$ cat config.mk
export PLATFORM = asap7
export DESIGN_NAME = wbs_pwm_ctrl
export DESIGN_NICKNAME = d
export VERILOG_FILES = /design/src/rtl/wbs_pwm_ctrl.sv
export SDC_FILE = /design/constraint.sdc
export NUM_CORES = 1
export LEC_CHECK = 0
export ABC_AREA = 1
export BUFFER_PORTS_ARGS = -buffer_cell BUFx2_ASAP7_75t_R
export CAP_MARGIN = 20
export CELL_PAD_IN_SITES_DETAIL_PLACEMENT = 2
export CELL_PAD_IN_SITES_GLOBAL_PLACEMENT = 2
export CORE_ASPECT_RATIO = 1.5
export CORE_MARGIN = 1
export CORE_UTILIZATION = 30
export CORNER = TC
export CTS_CLUSTER_SIZE = 14
export DETAILED_ROUTE_END_ITERATION = 8
export PLACE_DENSITY_LB_ADDON = 0.1
export SYNTH_ARGS = -nofsm -noshare
export SYNTH_HDL_FRONTEND = slang
export SYNTH_SLANG_ARGS = --single-unit
$ cat constraint.sdc
# times in ps, capacitances in fF
create_clock -name wbs_clk_i -period 550 [get_ports wbs_clk_i]
set_input_delay 137.5 -clock wbs_clk_i [delete_from_list [all_inputs] [get_ports wbs_clk_i]]
set_output_delay 137.5 -clock wbs_clk_i [all_outputs]
set_load 5 [all_outputs]
$ cat src/rtl/wbs_pwm_ctrl.sv
// Wishbone B4 pipelined slave owning the shared 8-bit PWM counter, prescaler and
// per-channel duty shadows; duty updates reach the channels only at period wrap.
module wbs_pwm_ctrl #(
   parameter int unsigned CHANNELS = 4
) (
   input  logic                    wbs_clk_i,
   input  logic                    wbs_rst_ni,
   input  logic                    wbs_stb_i,
   input  logic                    wbs_we_i,
   input  logic [3:0]              wbs_adr_i,
   input  logic [7:0]              wbs_dat_i,
   output logic [7:0]              wbs_dat_o,
   output logic                    wbs_ack_o,
   output logic                    wbs_stall_o,
   output logic [7:0]              pwm_counter,
   output logic [CHANNELS-1:0]     ch_stb_o,
   output logic [8*CHANNELS-1:0]   ch_dat_o
);

   logic                en;
   logic [7:0]          prescale;
   logic [7:0]          prescale_cnt;
   logic [7:0]          shadow [CHANNELS];
   logic [CHANNELS-1:0] pending;
   logic [CHANNELS-1:0] duty_wr;
   logic [CHANNELS-1:0] commit_mask;
   logic [7:0]          status;
   logic [7:0]          rdata;
   logic                wr;
   logic                tick;
   logic                commit;

   assign wbs_stall_o = 1'b0;
   assign wr          = wbs_stb_i && wbs_we_i;
   assign tick        = en && (prescale_cnt >= prescale);
   // With EN low every cycle is a commit cycle, so pending duties load at once.
   assign commit      = (tick && (pwm_counter == 8'hFF)) || !en;
   assign commit_mask = commit ? pending : '0;
   assign ch_stb_o    = commit_mask;

   always_comb begin
      duty_wr = '0;
      for (int unsigned i = 0; i < CHANNELS; i++) begin
         if (wr && (wbs_adr_i == 4'(4 + i))) begin
            duty_wr[i] = 1'b1;
         end
      end
   end

   always_comb begin
      status = '0;
      status[CHANNELS-1:0] = pending;
   end

   always_comb begin
      rdata = '0;
      case (wbs_adr_i)
         4'd0:    rdata = {7'd0, en};
         4'd1:    rdata = prescale;
         4'd2:    rdata = status;
         default: rdata = '0;
      endcase
      for (int unsigned i = 0; i < CHANNELS; i++) begin
         if (wbs_adr_i == 4'(4 + i)) begin
            rdata = shadow[i];
         end
      end
   end

   always_comb begin
      ch_dat_o = '0;
      for (int unsigned i = 0; i < CHANNELS; i++) begin
         ch_dat_o[8*i +: 8] = shadow[i];
      end
   end

   always_ff @(posedge wbs_clk_i or negedge wbs_rst_ni) begin
      if (!wbs_rst_ni) begin
         en        <= 1'b0;
         prescale  <= '0;
         wbs_ack_o <= 1'b0;
         wbs_dat_o <= '0;
         for (int unsigned i = 0; i < CHANNELS; i++) begin
            shadow[i] <= '0;
         end
      end else begin
         wbs_ack_o <= wbs_stb_i;
         wbs_dat_o <= (wbs_stb_i && !wbs_we_i) ? rdata : '0;
         if (wr && (wbs_adr_i == 4'd0)) begin
            en <= wbs_dat_i[0];
         end
         if (wr && (wbs_adr_i == 4'd1)) begin
            prescale <= wbs_dat_i;
         end
         for (int unsigned i = 0; i < CHANNELS; i++) begin
            if (duty_wr[i]) begin
               shadow[i] <= wbs_dat_i;
            end
         end
      end
   end

   // A write landing in the commit cycle re-arms its channel: set wins over clear.
   always_ff @(posedge wbs_clk_i or negedge wbs_rst_ni) begin
      if (!wbs_rst_ni) begin
         pending <= '0;
      end else begin
         pending <= (pending & ~commit_mask) | duty_wr;
      end
   end

   always_ff @(posedge wbs_clk_i or negedge wbs_rst_ni) begin
      if (!wbs_rst_ni) begin
         prescale_cnt <= '0;
         pwm_counter  <= '0;
      end else if (!en) begin
         prescale_cnt <= '0;
         pwm_counter  <= '0;
      end else if (tick) begin
         prescale_cnt <= '0;
         pwm_counter  <= pwm_counter + 8'd1;
      end else begin
         prescale_cnt <= prescale_cnt + 8'd1;
      end
   end

endmodule

==> results.json, run 1 <==
{
  "period_share": 0.920,
  "maxCapViolCount": 0,
  "firstDrtPassIters": 2,
  "ir_worst_vdd_uv": 3370,
  "globalRoutem2Util": 0.137,
  "synthTopCellsByCount": "INVx1 (81), DFFASRHQNx1 (70), NOR2x1 (55), NAND2x1 (52), AO21x1 (45)",
  "dr.first_iter.drc_count": 34,
  "tightest_slew_ps": 226,
  "gp_congestion": 0.518,
  "port_buffers": 68,
  "placed_cells": 675,
  "dieArea_um2": 254,
  "synth_seq_area_share": 0.458,
  "cp-end-kind": "output port",
  "clockBufferDepth": 2,
  "worst-path-max-fanout": 6,
  "yosysTopAreaCell": "DFFASRHQNx1",
  "wl_per_cell_um": 2.00,
  "clk_pin_slew_ps": 25,
  "vias_per_cell": 5.75,
  "top_usage_layer": "M3",
  "power.total_uw": 539,
  "avgSynthCellArea_um2": 0.136,
  "final_cells": 691,
  "initial_core_util": 0.307,
  "tns_ps": 0,
  "startpoint_type": "flop",
  "fillers": 1168,
  "syn_inst": 427,
  "grt_pass1_vias": 4265,
  "hp-class": "reg2reg",
  "synthArstFlopShare": 1.00,
  "synth.distinct_cells": 35,
  "required_ps": 413,
  "min_from": "pwm_counter[4]",
  "hold_end": "pwm_counter[4]",
  "diodes": 0,
  "yosysMostFrequentCell": "INVx1",
  "grt_usage": 0.0686,
  "syn_area_um2": 58.0,
  "ys_warn_count": 1,
  "crit_slowest_cell": "DFFASRHQNx1",
  "routed_wl_mm": 1.39,
  "slew-limit-headroom": 0.293,
  "die_y_um": 19.0,
  "max_freq_ghz": 1.98,
  "grtUsagem4": 0.0199,
  "cts_inserted_buffers": 9,
  "ctsHoldBuffers": 0,
  "r2r_setup_slack_ps": 229,
  "report.final.slew_viol_count": 0,
  "fin_hold_ws_ps": 55.7,
  "cpPeakStageDelay_ps": 81,
  "dp.final_hpwl_mm": 1.08,
  "min_path_cells": 1,
  "p_leak_nw": 43.9,
  "clk_latency_ps": 64,
  "arrival_ps": 368,
  "rr_worst_depth": 9,
  "syn2layout_area_growth_pct": 19.7,
  "cts_tree": "built",
  "hold_viol": 0,
  "cts_resized": 0,
  "cts_setup_buffers": 0,
  "drive_gt1_frac": 0.201,
  "die_x_um": 13.4,
  "m3_usage": 0.153,
  "core_um2": 189,
  "ant_nets": 0,
  "power_density_nw_per_um2": 7760,
  "drc_errors": 0,
  "synth_top_cell_area_share": 0.458,
  "row_count": 62,
  "clock-root-buffer": "BUFx4",
  "min_period_ps": 506,
  "grt_pass1_wl_mm": 2.18,
  "nNetsFinal": 578,
  "numClockSinks": 70,
  "yosys_register_bits": 70,
  "setup_viol": 0,
  "rsz0062_at_grt": "no",
  "io-pin-count": 70,
  "htreeDepth": 3,
  "grt_overflow_total": 0,
  "status": "finished clean",
  "vias": 3976,
  "grt_max_degree": 47,
  "synth_area_leaders": "DFFASRHQNx1 (46%), NOR2x1 (8.3%), NAND2x1 (7.8%)",
  "criticalPathCategory": "reg2out",
  "r2r_end": "pending[3]",
  "yosys_most_used_dff": "DFFASRHQNx1",
  "skew_ps": 3.78,
  "critical_path.cell_chain": "NOR2x1 > NAND3x1 > NOR3x1 > AOI21x1 > INVx1 > AND3x1 > BUFx2",
  "r2r-start": "prescale_cnt[1]"
}
cell families (layout without fill, tap and decap cells):
family,count (synthesis),in the layout,share of synthesized area
compound gates,94,94,0.176
other cells,2,71,0.00151
simple gates,152,152,0.238
flops,70,70,0.458
buf+inv,101,172,0.105
xor+xnor,8,8,0.0221
flip-flops by register name, indices dropped and copies added, names as in the netlist:
register	count
pwm_counter	8
prescale_cnt	8
wbs_dat_o	8
prescale	8
en	1
wbs_ack_o	1
ch_dat_o	32
pending	4
per-stage QoR:
step	area [um2]	setup slack, ps	util
finish	69.4	44.1	0.367
global route	69.4	21.5	0.367
CTS	69.4	37.8	0.367
global placement	67.5	116	0.357
detailed placement	67.7	114	0.359
floorplan	61.0	149	-
worst max-delay path by stage:
stage                                from           to  slack, ps  cells after the start
after global routing       pwm_counter[0]  ch_stb_o[1]         21                      7
after detailed placement  prescale_cnt[1]  ch_stb_o[2]        114                      8
final                      pwm_counter[0]  ch_stb_o[2]         44                      7
after CTS                  pwm_counter[0]  ch_stb_o[2]         38                      7
after global placement     pwm_counter[0]  ch_stb_o[1]        116                      7
after floorplan           prescale_cnt[1]  ch_stb_o[0]        149                      7
routing by layer:
layer,up-vias,wire length [um]
M7,-,0
M6,0,0
M5,0,51
M4,52,64
M3,124,747
M2,2267,520
M1,1533,-
final cells by class:
type                    instances  area, um2  area share
clock inverters                 6      0.539     0.00777
clock buffers                  10       1.12      0.0162
repair buffers                 72       5.48      0.0790
multi-input cells             254       25.3       0.364
inverters                      84       3.73      0.0538
well taps                     124       3.62      0.0521
flip-flops and latches         70       26.5       0.382
tie cells                      71       3.11      0.0447
critical path, delay by kind of cell, from the launching register on:
kind                   cells  cell delay, ps
AO/OA/AOI/OAI              1              41
buffers and inverters      2              60
flip-flops                 1              81
AND/OR/NAND/NOR            4             119
placed cells by master (no fill, tap or decap), types with 8 or more instances in the layout:
cell type,netlist,final
AND2x2,8,8
AND3x1,20,20
AO21x1,45,45
AOI21x1,12,12
AOI22x1,9,9
BUFx2,2,68
BUFx4,0,9
DFFASRHQNx1,70,70
INVx1,81,81
NAND2x1,52,52
NOR2x1,55,55
OAI21x1,17,17
TIEHIx1,1,70
report_power, final:
part	switching [mW]	internal (mW)	leakage [nW]
clock network	0.0599	0.0426	2.02
registers	0.0357	0.175	12.1
logic	0.141	0.0840	29.8
total	0.236	0.302	43.9
No activity file was read; power rests on OpenSTA's default activity.
==> inputs of run 2 (changes only) <==
--- a/config.mk
+++ b/config.mk
@@ -8,8 +8,8 @@
 export ABC_AREA = 1
 export BUFFER_PORTS_ARGS = -buffer_cell BUFx2_ASAP7_75t_R
 export CAP_MARGIN = 20
-export CELL_PAD_IN_SITES_DETAIL_PLACEMENT = 2
-export CELL_PAD_IN_SITES_GLOBAL_PLACEMENT = 2
+export CELL_PAD_IN_SITES_DETAIL_PLACEMENT = 1
+export CELL_PAD_IN_SITES_GLOBAL_PLACEMENT = 1
 export CORE_ASPECT_RATIO = 1.5
 export CORE_MARGIN = 1
 export CORE_UTILIZATION = 30
==> constraint.sdc (replaced) <==
# times in ps, capacitances in fF
create_clock -name wbs_clk_i -period 550 [get_ports wbs_clk_i]
set_input_delay 110 -clock wbs_clk_i [delete_from_list [all_inputs] [get_ports wbs_clk_i]]
set_output_delay 110 -clock wbs_clk_i [all_outputs]
set_load 5 [all_outputs]
==> results.json, run 2 (synthesis results as in run 1) <==
{
  "die_x_um": 13.4,
  "io-pin-count": 70,
  "r2r_setup_slack_ps": 227,
  "clk_pin_slew_ps": 26,
  "clk_latency_ps": 66,
  "p_leak_nw": 43.5,
  "period_share": 0.864,
  "core_um2": 189,
  "maxCapViolCount": 0,
  "mostFrequentLayoutCells": "INVx1 (81), DFFASRHQNx1 (70), TIEHIx1 (70)",
  "r2r-start": "prescale[6]",
  "tns_ps": 0,
  "hp-class": "in2reg",
  "criticalPathCategory": "reg2out",
  "placed_cells": 675,
  "worst-path-max-fanout": 10,
  "hold_viol": 0,
  "dp_slack_ps": 144,
  "ctsHoldBuffers": 0,
  "routed_wl_mm": 1.41,
  "cp-end-kind": "output port",
  "vias": 3976,
  "fin_hold_ws_ps": 55.2,
  "slew-limit-headroom": 0.474,
  "cts_tree": "built",
  "numClockSinks": 70,
  "power_density_nw_per_um2": 7720,
  "clockBufferDepth": 2,
  "max_freq_ghz": 2.10,
  "port_buffers": 68,
  "grt_max_degree": 45,
  "min_from": "wbs_stb_i",
  "skew_ps": 5.42,
  "tightest_slew_ps": 168,
  "arrival_ps": 365,
  "layout_commonest_cell": "INVx1",
  "required_ps": 440,
  "syn2layout_area_growth_pct": 19.3,
  "dp.final_hpwl_mm": 1.06,
  "min_path_cells": 1,
  "htreeDepth": 3,
  "diodes": 0,
  "cts_inserted_buffers": 9,
  "initial_core_util": 0.307,
  "grt_usage": 0.0696,
  "firstDrtPassIters": 4,
  "cts_resized": 0,
  "grt_pass1_vias": 4093,
  "setup_viol": 0,
  "ant_nets": 0,
  "ir_worst_vdd_uv": 3190,
  "grt_pass1_wl_mm": 2.18,
  "drc_errors": 0,
  "row_count": 62,
  "report.final.slew_viol_count": 0,
  "startpoint_type": "flop",
  "r2r_end": "pwm_counter[0]",
  "clock-root-buffer": "BUFx4",
  "largest_reg_flops": 32,
  "rr_worst_depth": 8,
  "post-route-util": 0.366,
  "cts_setup_buffers": 0,
  "status": "finished clean",
  "rsz0062_at_grt": "no",
  "vias_per_cell": 5.76,
  "gp_congestion": 0.546,
  "min_period_ps": 475,
  "dr.first_iter.drc_count": 32,
  "dieArea_um2": 254,
  "layout_setup_ws_ps": 74.6,
  "final_cells": 690,
  "wl_per_cell_um": 2.04,
  "die_y_um": 19.0,
  "nNetsFinal": 578,
  "hold_end": "wbs_ack_o",
  "grt_overflow_total": 0,
  "drive_gt1_frac": 0.200
}
==> run 2: per-layer routing <==
metal,track usage,vias to the layer above,wire (um)
M1,-,1532,-
M2,0.137,2257,533
M3,0.154,128,757
M4,0.0190,59,55
M5,0.0270,0,60
M6,0,0,0
M7,0,-,0
==> run 2: worst max-delay path by stage <==
stage / start / end / depth (start not counted)
after floorplan: prescale_cnt[1] / ch_stb_o[0] / 7
after detailed placement: prescale_cnt[1] / ch_stb_o[3] / 8
after CTS: prescale_cnt[1] / ch_stb_o[2] / 8
final: prescale[6] / ch_stb_o[2] / 8
after global placement: prescale_cnt[1] / ch_stb_o[1] / 8
after global routing: prescale_cnt[1] / ch_stb_o[0] / 8
==> run 2: cell type report <==
class	count	area, um2
fillers	1168	120
flip-flops and latches	70	26.5
multi-input cells	254	25.3
repair buffers	72	5.37
inverters	84	3.73
well taps	124	3.62
tie cells	71	3.11
clock buffers	10	1.12
clock inverters	5	0.408
==> run 2: critical path, stage by stage, from the launching register on <==
cell and delay (ps):
DFFASRHQNx1 86, XOR2x2 41, NOR2x1 12, NAND2x1 10
NAND2x1 16, INVx1 12, NAND2x1 50, AND3x1 39
BUFx2 28
==> run 2: report_power, final <==
part	internal, mW	leakage, nW	total, mW	switching (mW)
registers	0.175	12.1	0.212	0.0366
logic	0.0832	29.6	0.223	0.140
clock network	0.0412	1.84	0.0990	0.0578
total	0.300	43.5	0.534	0.234
==> run 2: stage by stage <==
step                      total power, mW  cell area [um2]
final                               0.534             69.2
after global routing                0.556             69.2
after CTS                           0.540             69.2
after detailed placement            0.441             67.6
after global placement              0.438             67.5
after floorplan                     0.389             61.0
==> inputs of run 3 (changes only) <==
--- a/config.mk
+++ b/config.mk
@@ -14,6 +14,7 @@
 export CORE_MARGIN = 1
 export CORE_UTILIZATION = 30
 export CORNER = TC
+export CTS_BUF_LIST = BUFx8_ASAP7_75t_R
 export CTS_CLUSTER_SIZE = 14
 export DETAILED_ROUTE_END_ITERATION = 8
 export PLACE_DENSITY_LB_ADDON = 0.1
==> results.json, run 3 (synthesis results as in run 1) <==
{
  "clockBufferDepth": 2,
  "tns_ps": 0,
  "cts_setup_buffers": 0,
  "rr_worst_depth": 8,
  "hold_viol": 0,
  "r2r_end": "pwm_counter[1]",
  "cts_inserted_buffers": 9,
  "power_density_nw_per_um2": 7970,
  "clk_latency_ps": 56,
  "vias_per_cell": 5.73,
  "arrival_ps": 353,
  "min_period_ps": 463,
  "row_count": 62,
  "grt_pass1_wl_mm": 2.17,
  "slew-limit-headroom": 0.462,
  "criticalPathCategory": "reg2out",
  "wl_per_cell_um": 2.04,
  "numClockSinks": 70,
  "status": "finished clean",
  "initial_core_util": 0.307,
  "die_x_um": 13.4,
  "syn2layout_area_growth_pct": 20.1,
  "firstDrtPassIters": 4,
  "cp_top_family": "simple AND/OR/NAND/NOR gates",
  "htreeDepth": 3,
  "dp.final_hpwl_mm": 1.06,
  "worst-path-max-fanout": 10,
  "hp-class": "reg2reg",
  "drc_errors": 0,
  "period_share": 0.841,
  "clk_pin_slew_ps": 19,
  "max_freq_ghz": 2.16,
  "cpPeakStageDelay_ps": 84,
  "io-pin-count": 70,
  "drive_gt1_frac": 0.200,
  "maxCapViolCount": 0,
  "skew_ps": 5.23,
  "vias": 3951,
  "cts_tree": "built",
  "critical_path.cell_chain": "XOR2x2 > NOR2x1 > NAND2x1 > NAND2x1 > INVx1 > NAND2x1 > AND3x1 > BUFx2",
  "nNetsFinal": 578,
  "rsz0062_at_grt": "no",
  "startpoint_type": "flop",
  "grt_max_degree": 45,
  "ir_worst_vdd_uv": 3810,
  "r2r-start": "prescale[6]",
  "grt_overflow_total": 0,
  "fillers": 1172,
  "min_from": "pwm_counter[4]",
  "routed_wl_mm": 1.41,
  "largest_reg_flops": 32,
  "setup_viol": 0,
  "cp-end-kind": "output port",
  "report.final.slew_viol_count": 0,
  "globalRoutem2Util": 0.137,
  "dieArea_um2": 254,
  "top_usage_layer": "M3",
  "port_buffers": 68,
  "grtUsagem4": 0.0199,
  "crit_slowest_cell": "DFFASRHQNx1",
  "die_y_um": 19.0,
  "min_path_cells": 1,
  "r2r_setup_slack_ps": 228,
  "tightest_slew_ps": 172,
  "diodes": 0,
  "cp_common_cell": "NAND2x1",
  "ctsHoldBuffers": 0,
  "dr.first_iter.drc_count": 33,
  "clock-root-buffer": "BUFx8",
  "power.total_uw": 556,
  "hold_end": "pwm_counter[4]",
  "p_leak_nw": 44.3,
  "cp.depth": 8,
  "gp_congestion": 0.546,
  "m3_usage": 0.154,
  "mostFrequentLayoutCells": "INVx1 (81), DFFASRHQNx1 (70), TIEHIx1 (70)",
  "required_ps": 440,
  "grt_pass1_vias": 4080,
  "layout_commonest_cell": "INVx1",
  "grt_usage": 0.0693,
  "cp_num_buf_inv": 2,
  "cts_resized": 0,
  "core_um2": 189,
  "ant_nets": 0
}
-- run 3: cell types whose count changed in the layout (fill, tap and decap cells not counted) --
cell	change
BUFx8	+9
BUFx10	-1
INVx2	+1
BUFx4	-9
-- run 3: metrics by stage --
stage	hold slack, ps	setup slack [ps]	util	instance area, um2	std cells
after global routing	58.9	72.7	0.369	69.7	690
after detailed placement	57.1	144	0.358	67.6	675
after global placement	56.6	149	0.357	67.5	674
final	56.3	87.4	0.369	69.7	690
after CTS	56.7	84.4	0.369	69.7	690
after floorplan	54.9	176	-	61.0	496
-- run 3: final cells by class --
class,count,area [um2],share of cell area
tap,124,3.62,0.0519
tie,71,3.11,0.0446
timing repair buffer,72,5.37,0.0770
multi-input combinational,254,25.3,0.363
sequential,70,26.5,0.381
inverter,84,3.73,0.0536
clock buffer,9,1.57,0.0226
clock inverter,6,0.467,0.00670
-- run 3: per-layer routing --
metal,up-vias,wire [um],part of all wire
M1,1532,-,-
M2,2243,537,0.38
M3,124,753,0.54
M4,52,58,0.041
M5,0,57,0.041
M6,0,0,0
M7,-,0,0
-- run 3: worst max path at each step --
stage                    start     endpoint  slack (ps)
2_1_floorplan  prescale_cnt[1]  ch_stb_o[0]         176
3_3_place_gp   prescale_cnt[1]  ch_stb_o[1]         149
3_5_place_dp   prescale_cnt[1]  ch_stb_o[3]         144
4_1_cts        prescale_cnt[1]  ch_stb_o[2]          84
5_1_grt            prescale[6]  ch_stb_o[0]          73
6_report           prescale[6]  ch_stb_o[2]          87
-- run 3: power breakdown --
group / switching (mW) / internal, mW / leakage (nW)
Clock: 0.0596 / 0.0601 / 2.66
Sequential: 0.0366 / 0.176 / 12.1
Combinational: 0.140 / 0.0832 / 29.6
